<file path="config.mk">
export PLATFORM = ihp-sg13g2
export DESIGN_NAME = zeroparity_accum
export DESIGN_NICKNAME = d
export VERILOG_FILES = /design/src/rtl/zeroparity_accum_pkg.sv /design/src/rtl/zeroparity_accum_modcounter.sv /design/src/rtl/zeroparity_accum.sv
export SDC_FILE = /design/constraint.sdc
export NUM_CORES = 1
export LEC_CHECK = 0
export BUFFER_PORTS_ARGS = -buffer_cell sg13g2_buf_2
export CAP_MARGIN = 5
export CORE_AREA = 20 20 83 86
export DETAILED_ROUTE_END_ITERATION = 10
export DIE_AREA = 0 0 103 106
export HOLD_SLACK_MARGIN = 0.12
export SYNTH_ARGS = -nofsm -noshare
export SYNTH_HDL_FRONTEND = slang
export SYNTH_SLANG_ARGS = --single-unit
</file>
<file path="constraint.sdc">
create_clock -name clk -period 2.6 [get_ports clk]
set_input_delay 0.78 -clock clk [delete_from_list [all_inputs] [get_ports clk]]
set_output_delay 0.78 -clock clk [all_outputs]
set_load 0.05 [all_outputs]
</file>
<file path="src/rtl/zeroparity_accum_pkg.sv">
// Shared definitions for the zeroparity gate, its multi-byte accumulator and their benches.
package zeroparity_accum_pkg;

  localparam logic MODE_NONZERO = 1'b0;
  localparam logic MODE_PARITY  = 1'b1;

  typedef enum logic {
    ST_ACCUM = 1'b0,
    ST_FULL  = 1'b1
  } state_e;

  // One fold step of the operand-wide flag: OR for nonzero, XOR for parity.
  function automatic logic fold_bit(input logic mode, input logic acc, input logic q);
    return (mode == MODE_PARITY) ? (acc ^ q) : (acc | q);
  endfunction

endpackage

</file>
<file path="src/rtl/zeroparity_accum_modcounter.sv">
// Wrap-at-N up-counter with enable, synchronous clear and terminal-count flag.
module modcounter #(
  parameter int N = 2,
  parameter int W = 1
) (
  input  logic         clk,
  input  logic         rst_n,
  input  logic         en,
  input  logic         clr,
  output logic [W-1:0] cnt,
  output logic         tc
);

  logic [W-1:0] cnt_q, cnt_d;

  assign cnt = cnt_q;
  assign tc  = (cnt_q == W'(N - 1));

  always_comb begin
    cnt_d = cnt_q;
    if (clr)     cnt_d = '0;
    else if (en) cnt_d = tc ? '0 : cnt_q + W'(1);
  end

  always_ff @(posedge clk or negedge rst_n) begin
    if (!rst_n) cnt_q <= '0;
    else        cnt_q <= cnt_d;
  end

endmodule

</file>
<file path="src/rtl/zeroparity_accum.sv">
// Folds NBYTES per-byte zeroparity results into one operand-wide zero/parity flag.
module zeroparity_accum
  import zeroparity_accum_pkg::*;
#(
  parameter int NBYTES = 2
) (
  input  logic clk,
  input  logic rst_n,
  input  logic clear,
  input  logic in_valid,
  output logic in_ready,
  input  logic in_q,
  input  logic in_mode,
  output logic out_valid,
  input  logic out_ready,
  output logic out_flag,
  output logic out_mode,
  output logic out_err
);

  localparam int CW = (NBYTES > 1) ? $clog2(NBYTES) : 1;

  state_e        state_q, state_d;
  logic          acc_q, acc_d;
  logic          mode_q, mode_d;
  logic          err_q, err_d;
  logic          flag_q, flag_d;
  logic          omode_q, omode_d;
  logic          oerr_q, oerr_d;
  logic [CW-1:0] cnt;
  logic          last;
  logic          accept, first, done;
  logic          fold, fold_mode, fold_err;

  assign out_valid = (state_q == ST_FULL);
  assign in_ready  = !out_valid | out_ready;
  assign out_flag  = flag_q;
  assign out_mode  = omode_q;
  assign out_err   = oerr_q;

  // clear wins over a beat presented in the same cycle
  assign accept = in_valid & in_ready & !clear;
  assign first  = (cnt == '0);
  assign done   = accept & last;

  modcounter #(.N(NBYTES), .W(CW)) u_cnt (
    .clk  (clk),
    .rst_n(rst_n),
    .en   (accept),
    .clr  (clear),
    .cnt  (cnt),
    .tc   (last)
  );

  // Later bytes fold with the mode latched from byte 0, not the incoming one.
  always_comb begin
    fold_mode = first ? in_mode : mode_q;
    fold      = first ? in_q : fold_bit(mode_q, acc_q, in_q);
    fold_err  = first ? 1'b0 : (err_q | (in_mode != mode_q));
  end

  always_comb begin
    acc_d   = acc_q;
    mode_d  = mode_q;
    err_d   = err_q;
    flag_d  = flag_q;
    omode_d = omode_q;
    oerr_d  = oerr_q;
    state_d = state_q;
    if (accept) begin
      acc_d  = fold;
      mode_d = fold_mode;
      err_d  = fold_err;
    end
    if (done) begin
      flag_d  = fold;
      omode_d = fold_mode;
      oerr_d  = fold_err;
      state_d = ST_FULL;
    end else if (out_valid && out_ready) begin
      state_d = ST_ACCUM;
    end
  end

  always_ff @(posedge clk or negedge rst_n) begin
    if (!rst_n) begin
      state_q <= ST_ACCUM;
      acc_q   <= 1'b0;
      mode_q  <= MODE_NONZERO;
      err_q   <= 1'b0;
      flag_q  <= 1'b0;
      omode_q <= MODE_NONZERO;
      oerr_q  <= 1'b0;
    end else begin
      state_q <= state_d;
      acc_q   <= acc_d;
      mode_q  <= mode_d;
      err_q   <= err_d;
      flag_q  <= flag_d;
      omode_q <= omode_d;
      oerr_q  <= oerr_d;
    end
  end

endmodule

</file>
==> results of run 1 <==
-- metrics by stage --
stage	hold WS (ns)	power, mW	cell area [sq um]	setup WS [ns]	instances
after detailed placement	0.297	0.320	797	0.678	47
final	0.305	0.364	824	0.681	50
after global placement	0.287	0.320	797	0.690	47
after CTS	0.310	0.367	824	0.677	50
after global routing	0.331	0.381	824	0.657	50
after floorplan	0.274	0.290	697	0.861	36
-- final timing paths --
check,cells past startpoint,from,end
setup / recovery,4,out_ready,in_ready
hold / removal,2,err_q,err_q
setup reg to reg,4,out_valid,out_err
hold reg to reg,2,err_q,err_q
max in group asynchronous,1,rst_n,out_mode
min in group asynchronous,1,rst_n,err_q
-- cell usage after synthesis (all sizes together) --
master | number | area (sq um)
nand3b | 1 | 12.7
nand2b | 2 | 18.1
xor2 | 1 | 14.5
nand2 | 2 | 14.5
inv | 4 | 27.2
mux2 | 5 | 90.7
nor2b | 2 | 21.8
a21oi | 2 | 18.1
dfrbpq | 8 | 392
nand4 | 3 | 32.7
nor3 | 1 | 9.07
nand3 | 3 | 27.2
o21ai | 2 | 18.1
-- sequential cells by signal (all words and copies together), names as in the netlist --
| signal | count |
|---|---|
| u_cnt.cnt | 1 |
| acc_q | 1 |
| mode_q | 1 |
| out_valid | 1 |
| out_err | 1 |
| out_mode | 1 |
| err_q | 1 |
| out_flag | 1 |
-- final cells by class --
| class | instances | area, sq um |
|---|---|---|
| Clock buffer | 3 | 27.2 |
| Fill cell | 273 | 2950 |
| Inverter | 4 | 27.2 |
| Multi-Input combinational cell | 24 | 278 |
| Sequential cell | 8 | 392 |
| Timing Repair Buffer | 11 | 99.8 |
-- power groups by stage --
| stage | registers [mW] | clock network (mW) | logic [mW] |
|---|---|---|---|
| 2_1_floorplan | 0.259 | 0 | 0.0305 |
| 3_3_place_gp | 0.226 | 0 | 0.0936 |
| 3_5_place_dp | 0.226 | 0 | 0.0941 |
| 4_1_cts | 0.224 | 0.0492 | 0.0942 |
| 5_1_grt | 0.227 | 0.0530 | 0.100 |
| 6_report | 0.223 | 0.0477 | 0.0930 |
-- cell usage in the layout (no fill, tap or decap) --
master / count
nor2b_1: 1
inv_4: 1
nand4_1: 3
xor2_1: 1
nand3b_1: 1
nand3_1: 3
nand2b_1: 2
nor2b_2: 1
mux2_1: 5
dfrbpq_1: 8
nor3_1: 1
o21ai_1: 2
a21oi_1: 2
inv_1: 3
nand2_1: 2
buf_2: 14
-- cells by family after synthesis --
family          after synthesis  synth area share (%)
flops                         8                  56.3
xor+xnor                      1                  2.08
compound gates                4                  5.21
simple gates                 14                  19.5
mux                           5                  13.0
buf+inv                       4                  3.91
-- metal layers --
layer / wire [um] / up-vias
Metal3: 697 / 4
Metal2: 495 / 127
Metal1: - / 161
Metal5: 0 / -
Metal4: 14 / 0
-- critical path, stage by stage --
cell     delay (ns)
buf_2          0.06
nor2b_2        0.10
inv_4          0.06
buf_2          0.14
==> reports/qor.yml, run 1 <==
clocking:
  cts_setup_buffers: 0
  clkTransAtPathRegs_ns: 0.05
  clock-sinks: 8
  cts.root.buffer_cell: "buf_2"
  cts_buffers: 3
  cts_resized: 0
  htreeDepth: 1
  hold_buffers: 0
  cts_tree: "built"
  clk_latency_ns: 0.15
  cts_max_path_buffers: 2
grt:
  use_metal3_pct: 3.65
  track_usage_pct: 1.85
  use_metal4_pct: 0
  grt_pass1_vias: 310
  grt_pass1_wl_um: 1930
  grt_busiest_layer: "Metal2"
  grt_max_degree: 9
  grt-ovfl-total: 0
  antenna_found_initial: 0
  metal2_usage_pct: 3.72
run:
  cap_viol_max_count: 0
cells_and_area:
  layout-drive-gt1-share_pct: 32.0
  diodes: 0
  fin_util_pct: 21.8
  syn2layout_area_growth_pct: 18.2
  fin_nets: 59
yosys:
  ys_types: 15
  synth_area_per_cell_sq_um: 19.4
  syn-cell-area_sq_um: 697
  yosys_warnings: 1
  ys_seq_area_share_pct: 56.3
  ys_seq_elements: 8
  synth.net_count: 43
  syn_inst: 36
detailed_routing:
  avgViaCountPerCell: 5.84
  via_count: 292
  routed_wl_um: 1210
  drt-initial-drc-count: 30
  firstDrtPassIters: 2
  remaining_drc_errors: 0
  wl_per_cell_um: 24.1
  ant_nets: 0
floorplan:
  ios: 12
  rows: 16
  start_util_pct: 18.5
  coreArea_sq_um: 3770
  dieWidth_um: 103
  well_tap_count: 0
  die-area_sq_um: 10900
  die_h_um: 106
power_and_ir_drop:
  switching_share_pct: 26.1
  comb_power_share_pct: 25.6
  p_switching_uw: 95.1
  power_density_nw_per_um2: 442
  p_leak_nw: 186
  seqPwrFrac_pct: 61.3
  p_int_uw: 269
  ir_drop_mv: 1.01
  clockPowerShare_pct: 13.1
timing:
  worst_slew_pin_slew_ns: 0.296
  setup_viol: 0
  rsz0062_at_grt: "no"
  finalMaxSlewViolations: 0
  max_clock_freq_mhz: 521
  finalClockSkew_ns: 0.00197
  finalCritPeriodShare_pct: 73.8
  hold_viol_final: 0
  relSlewSlack_pct: 88.2
  drv_fanout: 0
  finalSetupTns_ns: 0
  min_period_ns: 1.92
setup_path:
  critPathKind: "in -> out"
  cp-end-kind: "output port"
  crit_required_ns: 1.82
  cp-start-kind: "input pin"
  crit_fanout: 6
  arrival_ns: 1.14
  rrSetupSlack_ns: 1.67
place:
  gp_congestion: 0.509
  port_buffers: 11
  dp_hpwl_um: 965
min_path:
  min_path_type: "reg -> reg"
outcome:
  outcome: "complete, no violations"
(Power assumes the default switching activity.)
==> run 2, diff against run 1 <==
--- a/config.mk
+++ b/config.mk
@@ -5,6 +5,7 @@
 export SDC_FILE = /design/constraint.sdc
 export NUM_CORES = 1
 export LEC_CHECK = 0
+export ABC_AREA = 1
 export BUFFER_PORTS_ARGS = -buffer_cell sg13g2_buf_2
 export CAP_MARGIN = 5
 export CORE_AREA = 20 20 83 86
==> constraint.sdc (replaced) <==
create_clock -name clk -period 1.7 [get_ports clk]
set_input_delay 0.51 -clock clk [delete_from_list [all_inputs] [get_ports clk]]
set_output_delay 0.51 -clock clk [all_outputs]
set_load 0.05 [all_outputs]
==> reports/qor.yml, run 2 <==
yosys:
  ys_types: 12
  synth_area_per_cell_sq_um: 14.4
  synth_top_area_share_pct: 54.4
  syn-cell-area_sq_um: 720
  ys_top_cells_by_count: "nand2_1, dfrbpq_1, inv_1"
  synthFlopType: "dfrbpq_1"
  yosysTopAreaCell: "dfrbpq_1"
  yosysMostFrequentCell: "nand2_1"
  yosys_warnings: 1
  synth.net_count: 57
  syn_inst: 50
  synth_area_leaders: "dfrbpq_1, nand2_1, inv_1"
  ys_seq_elements: 8
  ys_seq_area_share_pct: 54.4
setup_path:
  timing.rr.end: "out_flag"
  critPathKind: "in -> out"
  reg2reg_depth: 5
  crit_fanout: 5
  critical_path.endpoint: "in_ready"
  crit_buf_inv: 3
  critPathSlowestCell: "buf_2"
  arrival_ns: 0.83
  cp-start-kind: "input pin"
  cp_common_cell: "buf_2"
  r2r-start: "u_cnt.cnt"
  slowest_delay_ns: 0.16
  cp-end-kind: "output port"
  crit_family: "buffers and inverters"
  critPathLaunch: "out_ready"
  crit_required_ns: 1.19
  crit_chain: "buf_2 -> inv_1 -> nand2_2 -> buf_2"
  rrSetupSlack_ns: 0.96
  cp.depth: 4
detailed_routing:
  ant_nets: 0
  firstDrtPassIters: 2
  routed_wl_um: 1370
  routed-wl-metal3_um: 640
  remaining_drc_errors: 0
  avgViaCountPerCell: 5.14
  metal4WireLength_um: 0
  drt-initial-drc-count: 33
  wirelength_metal2_um: 732
  wl_per_cell_um: 21.4
  via_count: 329
power_and_ir_drop:
  ir_drop_mv: 2.62
  power_density_nw_per_um2: 591
  seqPwrFrac_pct: 63.3
  power_uw: 501
  p_switching_uw: 129
  switching_share_pct: 25.8
  p_leak_nw: 183
  comb_power_share_pct: 21.1
  clockPowerShare_pct: 15.6
  p_int_uw: 372
cells_and_area:
  diodes: 0
  layout-drive-gt1-share_pct: 29.7
  syn2layout_area_growth_pct: 17.6
  layout_common_cells: "nand2_1, buf_2, dfrbpq_1, inv_1, nand3_1"
  final_common_cell: "nand2_1"
  fin_nets: 73
timing:
  drv_fanout: 0
  finalMaxSlewViolations: 0
  rsz0062_at_grt: "no"
  hold_viol_final: 0
  finalSetupTns_ns: 0
  min_period_ns: 1.34
  relSlewSlack_pct: 93.5
  worst_slew_pin_slew_ns: 0.163
  setup_viol: 0
  finalCritPeriodShare_pct: 79.1
  finalClockSkew_ns: 0.000411
  max_clock_freq_mhz: 744
grt:
  track_usage_pct: 2.04
  grt-ovfl-total: 0
  grt_max_degree: 9
  antenna_found_initial: 0
  grt_pass1_wl_um: 2250
  grt_pass1_vias: 378
floorplan:
  die_h_um: 106
  coreArea_sq_um: 3770
  rows: 16
  die-area_sq_um: 10900
  dieWidth_um: 103
  well_tap_count: 0
  start_util_pct: 19.1
  ios: 12
place:
  port_buffers: 11
  dp_hpwl_um: 1140
  gp_congestion: 0.476
clocking:
  cts_buffers: 3
  clkTransAtPathRegs_ns: 0.05
  hold_buffers: 0
  htreeDepth: 1
  clk_latency_ns: 0.16
  cts_max_path_buffers: 2
  clock-sinks: 8
  cts.root.buffer_cell: "buf_2"
  cts_setup_buffers: 0
  cts_tree: "built"
  cts_resized: 0
outcome:
  outcome: "complete, no violations"
run:
  cap_viol_max_count: 0
min_path:
  min_path_type: "reg -> reg"
-- run 2: changes by cell type in the layout (fill, tap and decap cells not counted) --
cell      delta
nand2_1     +21
a21oi_1      -1
nor2_1       +2
mux2_1       -5
nor3_1       -1
nand3b_1     -1
nand4_1      -3
nand2b_1     -2
xor2_1       -1
nor2_2       +1
inv_1        +2
nand2_2      +2
-- run 2: tightest hold or removal path: stages, from the launching register on --
cell	delay [ns]
dfrbpq_1	0.18
nand2_1	0.04
nand2_1	0.05
-- run 2: kinds of logic after synthesis --
kind of cell,synth area share (%)
flops,54.4
buf+inv,5.29
compound gates,3.78
simple gates,36.5
-- run 2: cell type report --
cell class	count	area, sq um
sequential	8	392
clock buffer	3	27.2
inverter	6	38.1
fill	279	2930
timing repair buffer	11	99.8
multi-input combinational	36	290
-- run 2: metrics by stage --
step	hold slack (ns)	cells	setup WS, ns	area (sq um)	utilization, %
final	0.300	64	0.355	847	22.5
after CTS	0.304	64	0.346	847	22.5
after global placement	0.286	61	0.362	820	21.7
after global routing	0.320	64	0.316	847	22.5
after detailed placement	0.288	61	0.348	820	21.7
after floorplan	0.271	50	0.482	720	-
-- run 2: how the worst min path moves through the flow --
stage            start  endpoint  slack, ns  cells past startpoint
2_1_floorplan    err_q     err_q       0.27                      2
3_3_place_gp     err_q     err_q       0.29                      2
3_5_place_dp   out_err   out_err       0.29                      2
4_1_cts        out_err   out_err       0.30                      2
5_1_grt        out_err   out_err       0.32                      2
6_report       out_err   out_err       0.30                      2
-- run 2: layer usage --
layer | share of wire, % | up-vias | global-route usage (%)
Metal3 | 47 | 0 | 3.29
Metal5 | 0 | - | 0
Metal2 | 53 | 142 | 5.15
Metal1 | - | 187 | -
Metal4 | 0 | 0 | 0
-- run 2: power by group through the flow --
| stage | registers, mW | logic (mW) | clock network [mW] |
|---|---|---|---|
| 6_report | 0.317 | 0.106 | 0.0780 |
| 5_1_grt | 0.320 | 0.116 | 0.0871 |
| 4_1_cts | 0.318 | 0.109 | 0.0813 |
| 3_5_place_dp | 0.321 | 0.109 | 0 |
| 3_3_place_gp | 0.321 | 0.106 | 0 |
| 2_1_floorplan | 0.358 | 0.0334 | 0 |
==> run 3, diff against run 2 <==
--- a/config.mk
+++ b/config.mk
@@ -5,7 +5,7 @@
 export SDC_FILE = /design/constraint.sdc
 export NUM_CORES = 1
 export LEC_CHECK = 0
-export ABC_AREA = 1
+export ABC_AREA = 0
 export BUFFER_PORTS_ARGS = -buffer_cell sg13g2_buf_2
 export CAP_MARGIN = 5
 export CORE_AREA = 20 20 83 86
==> constraint.sdc (replaced) <==
create_clock -name clk -period 1.15 [get_ports clk]
set_input_delay 0.345 -clock clk [delete_from_list [all_inputs] [get_ports clk]]
set_output_delay 0.345 -clock clk [all_outputs]
set_load 0.05 [all_outputs]
==> reports/qor.yml, run 3 (synthesized netlist as in run 1, its figures left out) <==
outcome:
  outcome: "complete, no violations"
setup_path:
  critPathLaunch: "out_ready"
  cp-end-kind: "output port"
  timing.rr.end: "out_err"
  cp-start-kind: "input pin"
  crit_required_ns: 0.81
  arrival_ns: 0.71
  crit_fanout: 6
  r2r-start: "out_valid"
  reg2reg_depth: 5
  critPathKind: "in -> out"
  critical_path.endpoint: "in_ready"
  rrSetupSlack_ns: 0.23
detailed_routing:
  ant_nets: 0
  via_count: 298
  routed_wl_um: 1230
  avgViaCountPerCell: 5.84
  firstDrtPassIters: 2
  wl_per_cell_um: 24.1
  remaining_drc_errors: 0
  drt-initial-drc-count: 14
place:
  port_buffers: 11
  gp_congestion: 0.509
  dp_hpwl_um: 1020
clocking:
  clk_latency_ns: 0.15
  cts_max_path_buffers: 2
  cts_setup_buffers: 0
  cts_buffers: 3
  clkTransAtPathRegs_ns: 0.05
  cts.root.buffer_cell: "buf_2"
  cts_tree: "built"
  hold_buffers: 0
  clock-sinks: 8
  cts_resized: 0
  htreeDepth: 1
grt:
  antenna_found_initial: 0
  grt-ovfl-total: 0
  grt_pass1_wl_um: 1880
  grt_max_degree: 9
  track_usage_pct: 1.74
  grt_pass1_vias: 304
floorplan:
  ios: 12
  start_util_pct: 18.5
  rows: 16
  well_tap_count: 0
  die-area_sq_um: 10900
  coreArea_sq_um: 3770
  dieWidth_um: 103
  die_h_um: 106
power_and_ir_drop:
  ir_drop_mv: 2.77
  power_uw: 823
  p_leak_nw: 186
  power_density_nw_per_um2: 990
timing:
  hold_viol_final: 0
  min_period_ns: 1.06
  finalSetupTns_ns: 0
  max_clock_freq_mhz: 946
  rsz0062_at_grt: "no"
  setup_viol: 0
  relSlewSlack_pct: 93.1
  drv_fanout: 0
  finalClockSkew_ns: 0.00493
  worst_slew_pin_slew_ns: 0.173
  finalMaxSlewViolations: 0
  finalCritPeriodShare_pct: 91.9
cells_and_area:
  fillers: 271
  diodes: 0
  fin_nets: 60
  layout_common_cells: "buf_2, dfrbpq_1, mux2_1"
  multi_input_area_sq_um: 278
  layout-drive-gt1-share_pct: 31.4
  seqCellArea_sq_um: 392
  final_common_cell: "buf_2"
  syn2layout_area_growth_pct: 19.3
min_path:
  min_path_type: "reg -> reg"
run:
  cap_viol_max_count: 0
run 3: changes by cell type in the layout (fill, tap and decap cells not counted):
| cell | before | now |
|---|---|---|
| a21oi_1 | 1 | 2 |
| nor3_1 | 0 | 1 |
| xor2_1 | 0 | 1 |
| nand2b_1 | 0 | 2 |
| nor2_1 | 2 | 0 |
| inv_1 | 5 | 3 |
| nor2_2 | 1 | 0 |
| nand2_2 | 2 | 0 |
| nand4_1 | 0 | 3 |
| nand3b_1 | 0 | 1 |
| nand2_1 | 23 | 2 |
| buf_1 | 0 | 1 |
| mux2_1 | 0 | 5 |
run 3: worst min-delay path by stage:
stage	end	startpoint	depth (start not counted)
2_1_floorplan	err_q	err_q	2
5_1_grt	u_cnt.cnt	clear	2
4_1_cts	err_q	err_q	2
6_report	err_q	err_q	2
3_3_place_gp	err_q	err_q	2
3_5_place_dp	err_q	err_q	2
run 3: final cells by class:
type / count / area share (%)
multi-input cells: 24 / 33.4
inverters: 4 / 3.28
repair buffers: 12 / 12.9
clock buffers: 3 / 3.28
flip-flops and latches: 8 / 47.2
run 3: metal layers:
| metal | wire (um) | GRT usage (%) | share of wire [%] | vias to the layer above |
|---|---|---|---|---|
| Metal5 | 0 | 0 | 0 | - |
| Metal4 | 6 | 0 | 0.49 | 0 |
| Metal3 | 679 | 3.52 | 55 | 3 |
| Metal2 | 545 | 3.40 | 44 | 133 |
| Metal1 | - | - | - | 162 |
run 3: metrics by stage:
step	instances	setup slack [ns]	hold WS, ns	cell area [sq um]	util, %
after floorplan	36	0.111	0.274	697	-
after global placement	48	0.110	0.287	804	21.3
after detailed placement	48	0.0761	0.297	804	21.3
after CTS	51	0.0915	0.310	831	22.0
after global routing	51	0.0554	0.315	831	22.0
final	51	0.0934	0.305	831	22.0
run 3: worst max-delay path, cell delays in order:
cell and delay [ns]:
buf_2 0.06, nor2b_2 0.11, inv_4 0.06, buf_2 0.14
run 3: report_power, final:
| group | switching, mW | internal, mW | total (mW) |
|---|---|---|---|
| combinational | 0.128 | 0.0819 | 0.210 |
| sequential | 0.0303 | 0.474 | 0.504 |
| clock | 0.0562 | 0.0515 | 0.108 |
